<file path="src/rtl/multicycle_control.sv">
// multicycle_control: FETCH/DECODE/EXEC/MEM/WB sequencer for the 9-bit
// accumulator core. Handshakes with a variable-latency data memory and
// keeps a saturating retired-instruction count.
module multicycle_control #(
  parameter int             IW          = 9,
  parameter int             OPW         = 3,
  parameter int             ALUW        = 3,
  parameter int             CNTW        = 16,
  parameter int             MEM_TIMEOUT = 15,
  parameter logic [IW-1:0]  HALT_INSTR  = 9'b111_0_11111
) (
  input  logic            clk,
  input  logic            reset,
  input  logic            start,
  input  logic [IW-1:0]   instr,
  input  logic            r0_nz,
  input  logic            mem_ready,
  output logic            ir_load,
  output logic            pc_en,
  output logic            pc_clear,
  output logic            branch_taken,
  output logic [ALUW-1:0] alu_op,
  output logic            alu_src,
  output logic            reg_write,
  output logic            mem_read,
  output logic            mem_write,
  output logic            mem_to_reg,
  output logic            busy,
  output logic            done,
  output logic            mem_err,
  output logic [CNTW-1:0] retired,
  output logic [2:0]      state_o
);

  typedef enum logic [2:0] {
    S_IDLE = 3'd0, S_FETCH = 3'd1, S_DECODE = 3'd2, S_EXEC = 3'd3,
    S_MEM  = 3'd4, S_WB    = 3'd5, S_HALT   = 3'd6
  } state_t;

  // Timeout limit held as a 16-bit compare value; counter only runs in MEM.
  localparam int TLIM = (MEM_TIMEOUT > 0) ? MEM_TIMEOUT - 1 : 0;

  state_t          state, nxt;
  logic [IW-1:0]   ir;
  logic [15:0]     tcnt;
  logic [OPW-1:0]  opc;
  logic            mode, is_ldm, restart, tout;

  assign opc     = ir[IW-1 -: OPW];
  assign mode    = ir[IW-OPW-1];
  // Only LDM and STR ever reach MEM, so "not LDM" there means STR.
  assign is_ldm  = (opc == OPW'(5)) && !mode;
  assign restart = ((state == S_IDLE) || (state == S_HALT)) && start;
  // Fires on the MEM_TIMEOUT-th MEM cycle that still lacks mem_ready.
  assign tout    = (MEM_TIMEOUT != 0) && (tcnt == 16'(TLIM)) && !mem_ready;
  assign state_o = state;

  // Next-state and control decode; Moore on state/IR except the memory
  // completion pulse and branch_taken following r0_nz.
  always_comb begin
    nxt          = state;
    ir_load      = 1'b0;
    pc_en        = 1'b0;
    pc_clear     = 1'b0;
    branch_taken = 1'b0;
    alu_op       = '0;
    alu_src      = 1'b0;
    reg_write    = 1'b0;
    mem_read     = 1'b0;
    mem_write    = 1'b0;
    mem_to_reg   = 1'b0;
    busy         = 1'b0;
    done         = 1'b0;
    case (state)
      S_IDLE: begin
        if (start) begin
          pc_clear = !reset;
          nxt      = S_FETCH;
        end
      end
      S_FETCH: begin
        busy    = 1'b1;
        ir_load = 1'b1;
        nxt     = S_DECODE;
      end
      S_DECODE: begin
        busy = 1'b1;
        nxt  = (ir == HALT_INSTR) ? S_HALT : S_EXEC;
      end
      S_EXEC: begin
        busy = 1'b1;
        nxt  = S_WB;
        case (opc)
          OPW'(0): alu_op = ALUW'(0);
          OPW'(1): alu_op = ALUW'(1);
          OPW'(2): alu_op = ALUW'(2);
          OPW'(3): alu_op = ALUW'(3);
          OPW'(4): begin alu_op = ALUW'(4); alu_src = 1'b1; end
          OPW'(5): begin
            if (mode) alu_src = 1'b1;
            else      nxt     = S_MEM;
          end
          OPW'(6): nxt = S_MEM;
          OPW'(7): begin
            pc_en        = 1'b1;
            branch_taken = !mode || r0_nz;
            nxt          = S_FETCH;
          end
          default: begin
            // Wider opcode spaces: unknown opcodes retire as NOP.
            pc_en = 1'b1;
            nxt   = S_FETCH;
          end
        endcase
      end
      S_MEM: begin
        busy      = 1'b1;
        mem_read  = is_ldm;
        mem_write = !is_ldm;
        if (mem_ready) begin
          if (is_ldm) nxt = S_WB;
          else begin
            pc_en = 1'b1;
            nxt   = S_FETCH;
          end
        end else if (tout) begin
          nxt = S_HALT;
        end
      end
      S_WB: begin
        busy       = 1'b1;
        reg_write  = 1'b1;
        mem_to_reg = is_ldm;
        pc_en      = 1'b1;
        nxt        = S_FETCH;
      end
      S_HALT: begin
        done = 1'b1;
        if (start) begin
          pc_clear = !reset;
          nxt      = S_FETCH;
        end
      end
      default: nxt = S_IDLE;
    endcase
  end

  // State register.
  always_ff @(posedge clk or posedge reset) begin
    if (reset) state <= S_IDLE;
    else       state <= nxt;
  end

  // Internal IR captures the ROM word at the end of FETCH.
  always_ff @(posedge clk or posedge reset) begin
    if (reset)                 ir <= '0;
    else if (state == S_FETCH) ir <= instr;
  end

  // MEM wait counter: cleared on entry, counts cycles without mem_ready.
  always_ff @(posedge clk or posedge reset) begin
    if (reset)                                tcnt <= '0;
    else if (state != S_MEM && nxt == S_MEM)  tcnt <= '0;
    else if (state == S_MEM && !mem_ready)    tcnt <= tcnt + 16'd1;
  end

  // Retired count: one per pc_en pulse, saturating, cleared on (re)start.
  always_ff @(posedge clk or posedge reset) begin
    if (reset)                       retired <= '0;
    else if (restart)                retired <= '0;
    else if (pc_en && !(&retired))   retired <= retired + CNTW'(1);
  end

  // Sticky memory-timeout flag, cleared on (re)start.
  always_ff @(posedge clk or posedge reset) begin
    if (reset)                        mem_err <= 1'b0;
    else if (restart)                 mem_err <= 1'b0;
    else if (state == S_MEM && tout)  mem_err <= 1'b1;
  end

endmodule

</file>
<file path="config.mk">
export PLATFORM = asap7
export DESIGN_NAME = multicycle_control
export DESIGN_NICKNAME = d
export VERILOG_FILES = /design/src/rtl/multicycle_control.sv
export SDC_FILE = /design/constraint.sdc
export NUM_CORES = 1
export LEC_CHECK = 0
export ABC_CLOCK_PERIOD_IN_PS = 320
export BUFFER_PORTS_ARGS = -buffer_cell BUFx2_ASAP7_75t_R
export CORE_MARGIN = 1.5
export CORE_UTILIZATION = 40
export CORNER = TC
export DETAILED_ROUTE_END_ITERATION = 10
export GPL_ROUTABILITY_DRIVEN = 0
export GPL_TIMING_DRIVEN = 0
export PLACE_DENSITY = 0.71
export SLEW_MARGIN = 20
export SYNTH_ARGS = -nofsm -noshare
export SYNTH_HDL_FRONTEND = slang
export SYNTH_SLANG_ARGS = --single-unit
</file>
<file path="constraint.sdc">
# times in ps, capacitances in fF
create_clock -name clk -period 320 [get_ports clk]
set_clock_uncertainty 5 [all_clocks]
set_input_delay 32 -clock clk [delete_from_list [all_inputs] [get_ports clk]]
set_output_delay 32 -clock clk [all_outputs]
set_load 3 [all_outputs]
</file>
## Word level (Yosys, flattened, before mapping)

Cells that the tools add are included.
W data, S select, Z words.

| cells by class | value |
|---|---|
| $add $sub $neg | 2 |
| equal/unequal tests | 17 |
| mux-type cells | 34 |
| reduce and logical (&&, ||, !) cells | 21 |

Operator list:

| cell | count |
|---|---|
| $mux W16 | 4 |
| $add A16 B1 Y16 const B | 2 |
| $eq A3 B3 Y1 const B | 8 |
| $mux W1 | 19 |
| $mux W3 | 6 |
| $pmux W3 S6 | 1 |
| $eq A16 B4 Y1 const B | 1 |
| $reduce_and A16 Y1 | 1 |
| $eq A3 B2 Y1 const B | 4 |
| $pmux W3 S4 | 1 |
| $eq A9 B9 Y1 const B | 1 |
| $pmux W3 S3 | 1 |
| $logic_and A1 B1 Y1 | 7 |
| $eq A3 B1 Y1 const B | 2 |
| $reduce_bool A2 Y1 | 3 |
| $logic_not A1 Y1 | 5 |
| $reduce_or A5 Y1 | 1 |
| $logic_not A3 Y1 | 1 |
| $ne A3 B3 Y1 const B | 1 |
| $pmux W1 S3 | 1 |
| $logic_or A1 B1 Y1 | 2 |
| $pmux W1 S2 | 1 |
| $reduce_or A2 Y1 | 1 |

| word-level totals | value |
|---|---|
| bits in registers | 45 |
| output and inout port bits | 34 |
| word-level logic and storage cells | 79 |

## Logic depth before layout (Yosys ltp)

Gate-level depths: netlist of the first run.

| depth | value |
|---|---|
| word-level depth | 8 |
| gate-level depth with buffers | 8 |

## Least setup slack after synthesis of the first run

Ideal clock, no wire load.

| path | value |
|---|---|
| path type | register to register |
| from | register tcnt[1] |
| to | register tcnt[15] |
| data arrival time | 316.5 ps |
| data required time | 296.5 ps |
| slack | -20.1 ps |
| cell stages (with the launch flop) | 8 |
| period minus slack after synthesis | 340.1 ps |
| cells stage by stage | DFFASRHQNx1 -> OR2x2 -> OR5x1 -> BUFx3 -> OR4x1 -> OR5x1 -> XOR2x2 -> AND2x4 |

| on the way | value |
|---|---|
| cells in the longest elaborated chain, start to end | 8 |
| elaborated cells on any way between the ends | 11 |
| those cells by class | 1 x add/sub; 2 x eq/ne; 5 x mux; 3 x reduce/logical |

RTL lines:

| element | line | RTL |
|---|---|---|
| from (decl) | 45 | `logic [15:0] tcnt;` |
| from (signal assigned) | 164 | `else if (state == S_MEM && !mem_ready) tcnt <= tcnt + 16'd1;` |
| $eq A16 B4 Y1 | 55 | `assign tout = (MEM_TIMEOUT != 0) && (tcnt == 16'(TLIM)) && !mem_ready;` |
| $logic_and A1 B1 Y1 | 55 |  |
| $mux W3 | 126 | `end else if (tout) begin` |
| $mux W3 | 120 | `if (mem_ready) begin` |
| $pmux W3 S6 | 74 | `case (state)` |
| $eq A3 B3 Y1 | 163 | `else if (state != S_MEM && nxt == S_MEM) tcnt <= '0;` |
| $logic_and A1 B1 Y1 | 163 |  |
| $mux W16 / $reduce_bool A2 Y1 (equally long branches) | -- |  |

Several ways; a longest one is shown, not always the timed one. The select of a mux whose other input is x is not followed.
A chain may end at the register's enable or synchronous reset.

## Worst setup path in the final report of the first run

| path | value |
|---|---|
| from | register ir[7] |
| to | output port pc_en |

| on the way | value |
|---|---|
| cells in the longest elaborated chain, start to end | 5 |
| elaborated cells on any way between the ends | 7 |
| those cells by class | 2 x eq/ne; 4 x mux; 1 x reduce/logical |

RTL lines:

| element | line | RTL |
|---|---|---|
| from (decl) | 44 | `logic [IW-1:0] ir;` |
| from (signal assigned) | 157 | `else if (state == S_FETCH) ir <= instr;` |
| $eq A3 B3 Y1 | 52 | `assign is_ldm = (opc == OPW'(5)) && !mode;` |
| $logic_and A1 B1 Y1 | 52 |  |
| $mux W1 | 121 | `if (is_ldm) nxt = S_WB;` |
| $mux W1 | 120 |  |
| $pmux W1 S3 * | 74 |  |
| to (decl) | 19 | `output logic pc_en,` |

Every way passes the cells marked *; elsewhere a longest branch is shown, timed or not.

==> results of run 1 <==
-- critical path, delay by kind of cell (launching register included) --
family          cells  cell delay (ps)
compound gates      1               16
buf+inv             2               29
flops               1               79
simple gates        3              110
-- worst paths after layout --
kind / to / slack [ps] / cells after the start
min: tcnt[4] / 0.4 / 3
max in group asynchronous: tcnt[15] / 231 / 4
max: pc_en / -8 / 6
max reg2reg: tcnt[12] / -2 / 8
min in group clk: retired[15] / 15 / 5
min reg2reg: retired[15] / 55 / 1
-- cells in the final DEF (no fill, tap or decap), types with 5 or more instances in the layout --
master and count:
OAI21x1 12, AO21x1 5, TIEHIx1 45, OA21x2 17
OA211x2 8, AND3x1 30, BUFx6f 5, INVx2 5
BUFx3 42, OR4x1 15, OR3x1 20, NOR2x1 7
INVx1 29, DFFASRHQNx1 45, OR2x2 11, NAND2x1 21
AND2x2 9, BUFx2 67
-- metrics by stage --
stage	instance area (um^2)	setup TNS (ps)	util [%]	setup WS (ps)	hold slack, ps
6_report	50.51	-19.41	55.60	-7.723	0.4127
5_1_grt	50.51	-112.9	55.60	-21.25	0.8180
4_1_cts	49.08	-65.35	54.03	-16.44	0.1962
3_5_place_dp	44.85	-149.3	49.37	-24.70	53.47
3_3_place_gp	44.51	-158.9	49.00	-26.80	54.27
2_1_floorplan	39.05	-14.99	-	-12.99	37.67
-- cell type report --
| class | count | area [um^2] | area share (%) |
|---|---|---|---|
| Tap cell | 70 | 2.041 | 4.042 |
| Buffer | 7 | 0.7290 | 1.443 |
| Clock buffer | 8 | 0.8456 | 1.674 |
| Timing Repair Buffer | 102 | 8.442 | 16.71 |
| Inverter | 37 | 1.823 | 3.609 |
| Multi-Input combinational cell | 177 | 17.60 | 34.84 |
| Tie cell | 45 | 1.968 | 3.897 |
| Sequential cell | 45 | 17.06 | 33.78 |
-- cell families (layout without fill, tap and decap cells) --
| logic type | after synthesis | after routing |
|---|---|---|
| AO/OA/AOI/OAI | 43 | 43 |
| XOR/XNOR | 6 | 6 |
| buffers and inverters | 46 | 154 |
| flip-flops | 45 | 45 |
| other | 1 | 45 |
| AND/OR/NAND/NOR | 128 | 128 |
-- repair_timing --
item / CTS / global route
resized for setup: 14 / 6
endpoints found under the setup margin: 20 / 18
endpoints found under the hold margin: 25 / 9
pin swaps: 18 / 13
hold buffers: 6 / 9
setup buffers: 30 / 10
-- flip-flops by register name, summed over array words and instances, names as in the netlist --
register,count
mem_err,1
tcnt,16
state_o,3
ir,9
retired,16
-- metal layers --
| metal | up-vias | track usage, % |
|---|---|---|
| M1 | 1175 | - |
| M2 | 1670 | 13.34 |
| M3 | 138 | 12.74 |
| M4 | 33 | 1.694 |
| M5 | 0 | 1.364 |
| M6 | 0 | 0 |
| M7 | - | 0 |
-- power by group through the flow --
stage	Sequential, mW	Clock [mW]	Combinational, mW
global placement	0.197	0	0.273
global route	0.186	0.104	0.366
floorplan	0.194	0	0.228
detailed placement	0.197	0	0.277
CTS	0.183	0.0995	0.328
finish	0.184	0.0979	0.349
==> run_results.csv, run 1 <==
group,metric,value,unit
sta,finalCritPeriodShare,102.4,%
logic_synthesis,synth_comb_area_leader,"simple AND/OR/NAND/NOR gates",
min_path,hold_class,"in -> async",
floorplan,core,90.83,um^2
route,first_iter_violations,69,
cts,htree_levels,2,
logic_synthesis,syn_inst,269,
pwr,power.density,12500,nW/um^2
critical_path,startpoint_type,"register",
grt,grt_usage,6.021,%
critical_path,cp_max_fo,4,
sta,relSlewSlack,69.53,%
route,drt_wl_total,816,um
route,wl_m3,431,um
pwr,p_sw_share,39.64,%
route,vias,3016,
route,ant_nets,0,
cts,clock_latency,56,ps
place,port_buffers,47,
cts,clockBufferDepth,2,
critical_path,cp-end-kind,"output port",
floorplan,io_pins,48,
grt,grt_pass1_vias,2774,
floorplan,rows,35,
pwr,leakage,43.03,nW
cts,cts.sinks,45,
logic_synthesis,ys_ff_latch,45,
logic_synthesis,seq_area_frac_synth,45.95,%
pwr,seqPwrFrac,29.2,%
logic_synthesis,synth_ff_type,"DFFASRHQNx1",
grt,grt-ovfl-total,0,
pwr,intPower,0.3811,mW
logic_synthesis,yosys-top-cells-count,"DFFASRHQNx1, INVx1, AND3x1",
cells_and_area,fin_nets,434,
status,status,"complete, but fails checks",
cts,cts_root_buf,"BUFx2",
place,place_hpwl,575.7,um
logic_synthesis,synth.top_cell.area_share,45.95,%
route,routedWlPerCell,1.662,um
cts,tritoncts.num_buffers,5,
route,drc,0,
sta,drv_slew,0,
cells_and_area,antenna_cells,0,
logic_synthesis,yosys.area_share.simple,32.09,%
sta,final.setup.worst_slack,-7.723,ps
critical_path,slowest_delay,79,ps
sta,rsz0062_at_grt,"yes",
pwr,p_switching,0.2503,mW
pwr,power,0.6315,mW
logic_synthesis,yosys.area_share.xor_xnor,2.592,%
sta,max_freq,3051,MHz
critical_path,rr_startpoint,"state_o[0]",
critical_path,required,283,ps
cts,clkTransAtPathRegs,42,ps
logic_synthesis,synth.most_common_cell,"DFFASRHQNx1",
grt,grt_start_max_net_pins,27,
logic_synthesis,synth_compound_area_share,12.45,%
pwr,power_frac_clock,15.5,%
route,topRoutingLayerUsed,"M5",
logic_synthesis,async_flop_share,100.0,%
floorplan,die_x,12.63,um
sta,tightestPinTransition,97.50,ps
cells_and_area,drive_gt1_share,42.52,%
flow_run,maxCapViolCount,0,
place,dp.cells,431,
sta,setup_viol,7,
critical_path,worstSetupPathType,"reg -> out",
critical_path,crit_chain,"OR3x1 > OR4x1 > OAI21x1 > NOR2x1 > INVx3 > BUFx6f",
logic_synthesis,netlist_area,37.12,um^2
cells_and_area,area_delta_synth_final,36.06,%
route,wl_m2,307,um
sta,layout_min_cycle_time,327.7,ps
logic_synthesis,synthTopCellsByArea,"DFFASRHQNx1, AND3x1, NAND2x1, OR3x1, OA21x2",
logic_synthesis,synth.avg_cell_area,0.1380,um^2
logic_synthesis,yosys_warnings,1,
status,violations,"negative setup slack",
critical_path,critPathLaunch,"ir[7]",
logic_synthesis,synth_fa_ha_area_share,0,%
grt,grt_pass1_wl,1301,um
pwr,comb_power_share,55.3,%
floorplan,die_height,12.63,um
cells_and_area,stdcell_count,491,
critical_path,crit_slowest_cell,"DFFASRHQNx1",
floorplan,die_area,159.6,um^2
route,m4_length,52,um
route,routed_via_density,6.143,
cts,cts_tree,"done",
pwr,vdd_drop_max,3.715,mV
sta,finalHoldViolCount,0,
critical_path,crit_arrival,291,ps
floorplan,start_util,40.87,%
cells_and_area,fillers,486,
route,drtPass1Iterations,3,
logic_synthesis,yosys.area.top_type,"DFFASRHQNx1",
logic_synthesis,synthDistinctLibCells,29,
Power figures use the tool's default switching activity.
==> run 2: changes to the inputs <==
--- a/config.mk
+++ b/config.mk
@@ -7,7 +7,7 @@
 export LEC_CHECK = 0
 export ABC_CLOCK_PERIOD_IN_PS = 320
 export BUFFER_PORTS_ARGS = -buffer_cell BUFx2_ASAP7_75t_R
-export CORE_MARGIN = 1.5
+export CORE_MARGIN = 1.2
 export CORE_UTILIZATION = 40
 export CORNER = TC
 export DETAILED_ROUTE_END_ITERATION = 10
==> run_results.csv, run 2 (synthesis gave the netlist of run 1 again) <==
group,metric,value,unit
status,status,"complete, but fails checks",
status,violations,"negative setup slack",
critical_path,r2r_slack,-6,ps
grt,grt_pass1_vias,2853,
route,routed_via_density,6.199,
pwr,power_frac_clock,14.0,%
sta,layout_min_cycle_time,326.6,ps
place,place_area,44.99,um^2
cts,clockBufferDepth,2,
place,port_buffers,47,
pwr,vdd_drop_max,4.500,mV
grt,grt_usage,6.706,%
sta,tightestPinTransition,67.06,ps
sta,finalHoldViolCount,0,
cells_and_area,antenna_cells,0,
critical_path,crit_slowest_cell,"DFFASRHQNx1",
grt,busiest_layer,"M3",
critical_path,crit_buf_inv,2,
floorplan,start_util,41.10,%
pwr,p_switching,0.2455,mW
cts,cts_root_buf,"BUFx2",
cells_and_area,area_delta_synth_final,34.64,%
critical_path,crit_arrival,290,ps
sta,hold_slack,3.527,ps
critical_path,worstSetupPathType,"reg -> out",
route,wl_m2,283,um
pwr,p_sw_share,40.85,%
pwr,power.density,12020,nW/um^2
critical_path,crit_family,"simple AND/OR/NAND/NOR gates",
grt,grtUsagem2,13.71,%
cells_and_area,fin_nets,430,
route,m4_length,63,um
pwr,comb_power_share,55.4,%
cells_and_area,final_area,49.98,um^2
cts,cts_tree,"done",
cells_and_area,drive_gt1_share,41.97,%
sta,rsz0062_at_grt,"yes",
route,drt_wl_total,795,um
route,wl_m3,418,um
sta,max_freq,3062,MHz
cells_and_area,utilization,55.33,%
place,place_hpwl,581.8,um
sta,setup_viol,5,
cells_and_area,mostFrequentLayoutCells,"BUFx2, DFFASRHQNx1, TIEHIx1, BUFx3, INVx1",
sta,drv_slew,0,
pwr,seqPwrFrac,30.6,%
cts,clkTransAtPathRegs,39,ps
floorplan,io_pins,48,
critical_path,startpoint_type,"register",
grt,grt_start_max_net_pins,21,
cells_and_area,seqCellArea,17.06,um^2
sta,fin_setup_tns,-21.48,ps
route,routedWlPerCell,1.632,um
flow_run,maxCapViolCount,0,
cells_and_area,reg_top3,"retired: 16 flops, tcnt: 16 flops, ir: 9 flops",
route,drtPass1Iterations,4,
cts,clock_latency,57,ps
sta,final.setup.worst_slack,-6.581,ps
cts,tritoncts.num_buffers,5,
route,first_iter_violations,45,
sta,finalCritPeriodShare,102.1,%
route,ant_nets,0,
pwr,intPower,0.3553,mW
min_path,hold_class,"in -> reg",
cells_and_area,final_common_cell,"BUFx2",
cts,cts.sinks,45,
sta,relSlewSlack,79.04,%
floorplan,rows,35,
critical_path,required,283,ps
floorplan,die_height,12.03,um
critical_path,cp-end-kind,"output port",
floorplan,core,90.32,um^2
floorplan,die_area,144.8,um^2
cells_and_area,fillers,497,
grt,grt_pass1_wl,1301,um
grt,grt-ovfl-total,0,
route,drc,0,
route,vias,3019,
cells_and_area,multi_input_area,17.64,um^2
cts,htree_levels,2,
grt,m4_usage,1.839,%
pwr,leakage,41.98,nW
critical_path,slowest_delay,72,ps
grt,grt_use_m3,14.73,%
floorplan,die_x,12.03,um
critical_path,crit_chain,"OR3x1 > OR4x1 > OAI21x1 > NOR2x2 > INVx3 > BUFx6f",
critical_path,cp_max_fo,5,
run 2: cell types whose count changed in the layout (fill, tap and decap cells not counted), moves of 2 or more:
cell    previous run  this run
INVx1             29        32
INVx2              5         2
INVx3              1         3
NOR2x2             0         2
BUFx3             42        34
NOR2x1             7         5
BUFx2             67        70
run 2: tightest hold or removal path, stage by stage:
cell    delay (ps)
BUFx2           15
BUFx2           17
OA21x2          23
run 2: final timing paths:
kind                       depth (start not counted)        start     endpoint
setup reg to reg                                   8   state_o[0]     tcnt[12]
hold reg to reg                                    1  retired[15]  retired[15]
hold / removal                                     3     instr[4]        ir[4]
setup / recovery                                   6        ir[6]        pc_en
max in group asynchronous                          6        reset   state_o[2]
min in group asynchronous                          4        reset  retired[10]
run 2: power groups by stage:
stage | clock network [mW] | registers (mW) | logic (mW)
floorplan | 0 | 0.194 | 0.228
global placement | 0 | 0.196 | 0.273
detailed placement | 0 | 0.197 | 0.277
CTS | 0.0856 | 0.184 | 0.321
global route | 0.0902 | 0.185 | 0.346
finish | 0.0838 | 0.184 | 0.333
run 2: final cells by class:
type	count	area share (%)
Sequential cell	45	34.13
Multi-Input combinational cell	177	35.30
Clock buffer	7	1.225
Clock inverter	1	0.1459
Tie cell	45	3.938
Inverter	37	3.501
Timing Repair Buffer	98	16.34
Tap cell	70	4.084
Buffer	7	1.342
run 2: timing repair:
item	CTS	global route
cloned	0	0
hold endpoints to repair	22	3
endpoints found under the setup margin	20	22
setup buffers	20	14
pin swaps	14	10
gates resized for setup	9	5
hold buffers	12	3
run 2: stage by stage:
stage	setup slack, ps	instances	power [mW]
floorplan	-12.99	313	0.4215
global placement	-26.19	430	0.4692
detailed placement	-26.02	432	0.4742
CTS	-29.88	472	0.5911
global route	-16.14	487	0.6221
finish	-6.581	487	0.6008
run 2: per-layer routing:
layer / vias to the layer above / share of wire (%)
M5: 0 / 3.8
M3: 169 / 53
M6: 0 / 0
M7: - / 0
M4: 34 / 7.9
M1: 1167 / -
M2: 1649 / 36
==> run 3: changes to the inputs <==
--- a/config.mk
+++ b/config.mk
@@ -7,7 +7,6 @@
 export LEC_CHECK = 0
 export ABC_CLOCK_PERIOD_IN_PS = 320
 export BUFFER_PORTS_ARGS = -buffer_cell BUFx2_ASAP7_75t_R
-export CORE_MARGIN = 1.2
 export CORE_UTILIZATION = 40
 export CORNER = TC
 export DETAILED_ROUTE_END_ITERATION = 10
==> run_results.csv, run 3 (synthesis gave the netlist of run 1 again) <==
group,metric,value,unit
status,status,"complete, but fails checks",
status,violations,"negative setup slack",
floorplan,io_pins,48,
floorplan,die_x,11.63,um
route,wl_m2,320,um
min_path,hold_class,"in -> reg",
route,ant_nets,0,
pwr,power,0.6262,mW
sta,final.setup.worst_slack,-6.168,ps
critical_path,crit_chain,"OR3x1 > OR4x1 > OAI21x1 > NOR2x2 > INVx3 > BUFx6f",
critical_path,crit_buf_inv,2,
route,routed_via_density,6.267,
sta,fin_setup_tns,-19.30,ps
pwr,p_switching,0.2577,mW
critical_path,crit_arrival,289,ps
cells_and_area,utilization,56.43,%
cells_and_area,final_common_cell,"BUFx2",
pwr,p_sw_share,41.15,%
floorplan,start_util,41.10,%
cts,htree_levels,2,
route,drc,0,
floorplan,die_area,135.3,um^2
route,m4_length,59,um
pwr,seqPwrFrac,29.4,%
sta,finalCritPeriodShare,101.9,%
critical_path,r2r_slack,-6,ps
sta,relSlewSlack,69.10,%
cells_and_area,mostFrequentLayoutCells,"BUFx2, DFFASRHQNx1, TIEHIx1, BUFx3, INVx1",
route,vias,3096,
sta,tightestPinTransition,98.88,ps
cts,cts_root_buf,"BUFx2",
pwr,leakage,43.83,nW
critical_path,cp_max_fo,4,
cells_and_area,fillers,474,
place,place_hpwl,558.2,um
pwr,intPower,0.3685,mW
critical_path,startpoint_type,"register",
critical_path,worstSetupPathType,"reg -> out",
sta,setup_viol,6,
cells_and_area,multi_input_area,17.89,um^2
sta,finalHoldViolCount,0,
route,drt_wl_total,822,um
pwr,power_frac_clock,13.7,%
floorplan,rows,35,
sta,drv_slew,0,
sta,layout_min_cycle_time,326.2,ps
cells_and_area,seqCellArea,17.06,um^2
cts,tritoncts.num_buffers,5,
cells_and_area,fin_nets,437,
route,routedWlPerCell,1.664,um
pwr,vdd_drop_max,4.305,mV
cts,clock_latency,57,ps
critical_path,required,283,ps
floorplan,die_height,11.63,um
grt,grt_usage,7.221,%
cts,cts.sinks,45,
place,port_buffers,47,
sta,rsz0062_at_grt,"yes",
grt,grt_pass1_vias,2833,
grt,grt_start_max_net_pins,27,
critical_path,cp-end-kind,"output port",
critical_path,crit_family,"simple AND/OR/NAND/NOR gates",
route,wl_m3,411,um
floorplan,core,90.32,um^2
cells_and_area,area_delta_synth_final,37.31,%
cells_and_area,drive_gt1_share,43.63,%
route,first_iter_violations,65,
flow_run,maxCapViolCount,0,
sta,max_freq,3066,MHz
grt,grt_pass1_wl,1295,um
cells_and_area,antenna_cells,0,
route,drtPass1Iterations,3,
cts,clkTransAtPathRegs,44,ps
critical_path,slowest_delay,80,ps
grt,grt-ovfl-total,0,
cells_and_area,reg_top3,"retired: 16 flops, tcnt: 16 flops, ir: 9 flops",
pwr,comb_power_share,56.9,%
cts,cts_tree,"done",
critical_path,crit_slowest_cell,"DFFASRHQNx1",
cts,clockBufferDepth,2,
pwr,power.density,12290,nW/um^2
[run 3: cell types whose count changed in the layout (fill, tap and decap cells not counted), sizes merged]
| cell | change |
|---|---|
| INV | +1 |
| BUF | +6 |
[run 3: what timing repair did]
action	CTS	global route
hold buffers	15	1
gates resized for setup	12	12
endpoints found under the setup margin	20	26
endpoints found under the hold margin	29	1
cloned	0	1
setup buffers	29	12
pin swaps	22	19
[run 3: path summary, 6_finish.rpt]
kind	cells after the start	startpoint	to
setup reg to reg	8	ir[7]	retired[12]
max in group asynchronous	5	reset	tcnt[13]
hold reg to reg	1	retired[15]	retired[15]
setup / recovery	6	ir[7]	pc_en
min in group asynchronous	4	reset	retired[6]
hold / removal	5	start	retired[15]
[run 3: power groups by stage]
stage	Clock, mW	Sequential, mW	Combinational, mW
CTS	0.0872	0.185	0.329
finish	0.0856	0.184	0.356
detailed placement	0	0.197	0.276
global route	0.0917	0.186	0.371
floorplan	0	0.194	0.228
global placement	0	0.197	0.273
[run 3: final cells by class]
type,count,area share [%]
clock inverters,2,0.3146
repair buffers,105,17.31
clock buffers,6,1.058
plain buffers,7,1.316
inverters,37,3.576
multi-input cells,177,35.10
tie cells,45,3.862
well taps,70,4.005
flip-flops and latches,45,33.47
[run 3: per-stage QoR]
| stage | setup WS [ps] | instances | hold WS, ps | area, um^2 |
|---|---|---|---|---|
| final | -6.168 | 494 | 14.67 | 50.97 |
| after global routing | -18.43 | 494 | 12.41 | 50.97 |
| after CTS | -18.17 | 482 | 1.817 | 49.53 |
| after detailed placement | -25.27 | 431 | 53.34 | 44.85 |
| after global placement | -25.98 | 430 | 54.32 | 44.51 |
| after floorplan | -12.99 | 313 | 37.67 | 39.05 |
[run 3: tightest hold or removal path, stage by stage]
cell,delay [ps]
BUFx2,16
NAND2x2,9
NOR3x1,13
BUFx3,21
AOI21x1,8
[run 3: metal layers]
layer	part of all wire (%)	track usage, %	up-vias
M7	0	0	-
M5	3.8	1.684	0
M6	0	0	0
M4	7.2	1.980	35
M2	39	16.59	1719
M3	50	14.91	161
M1	-	-	1181
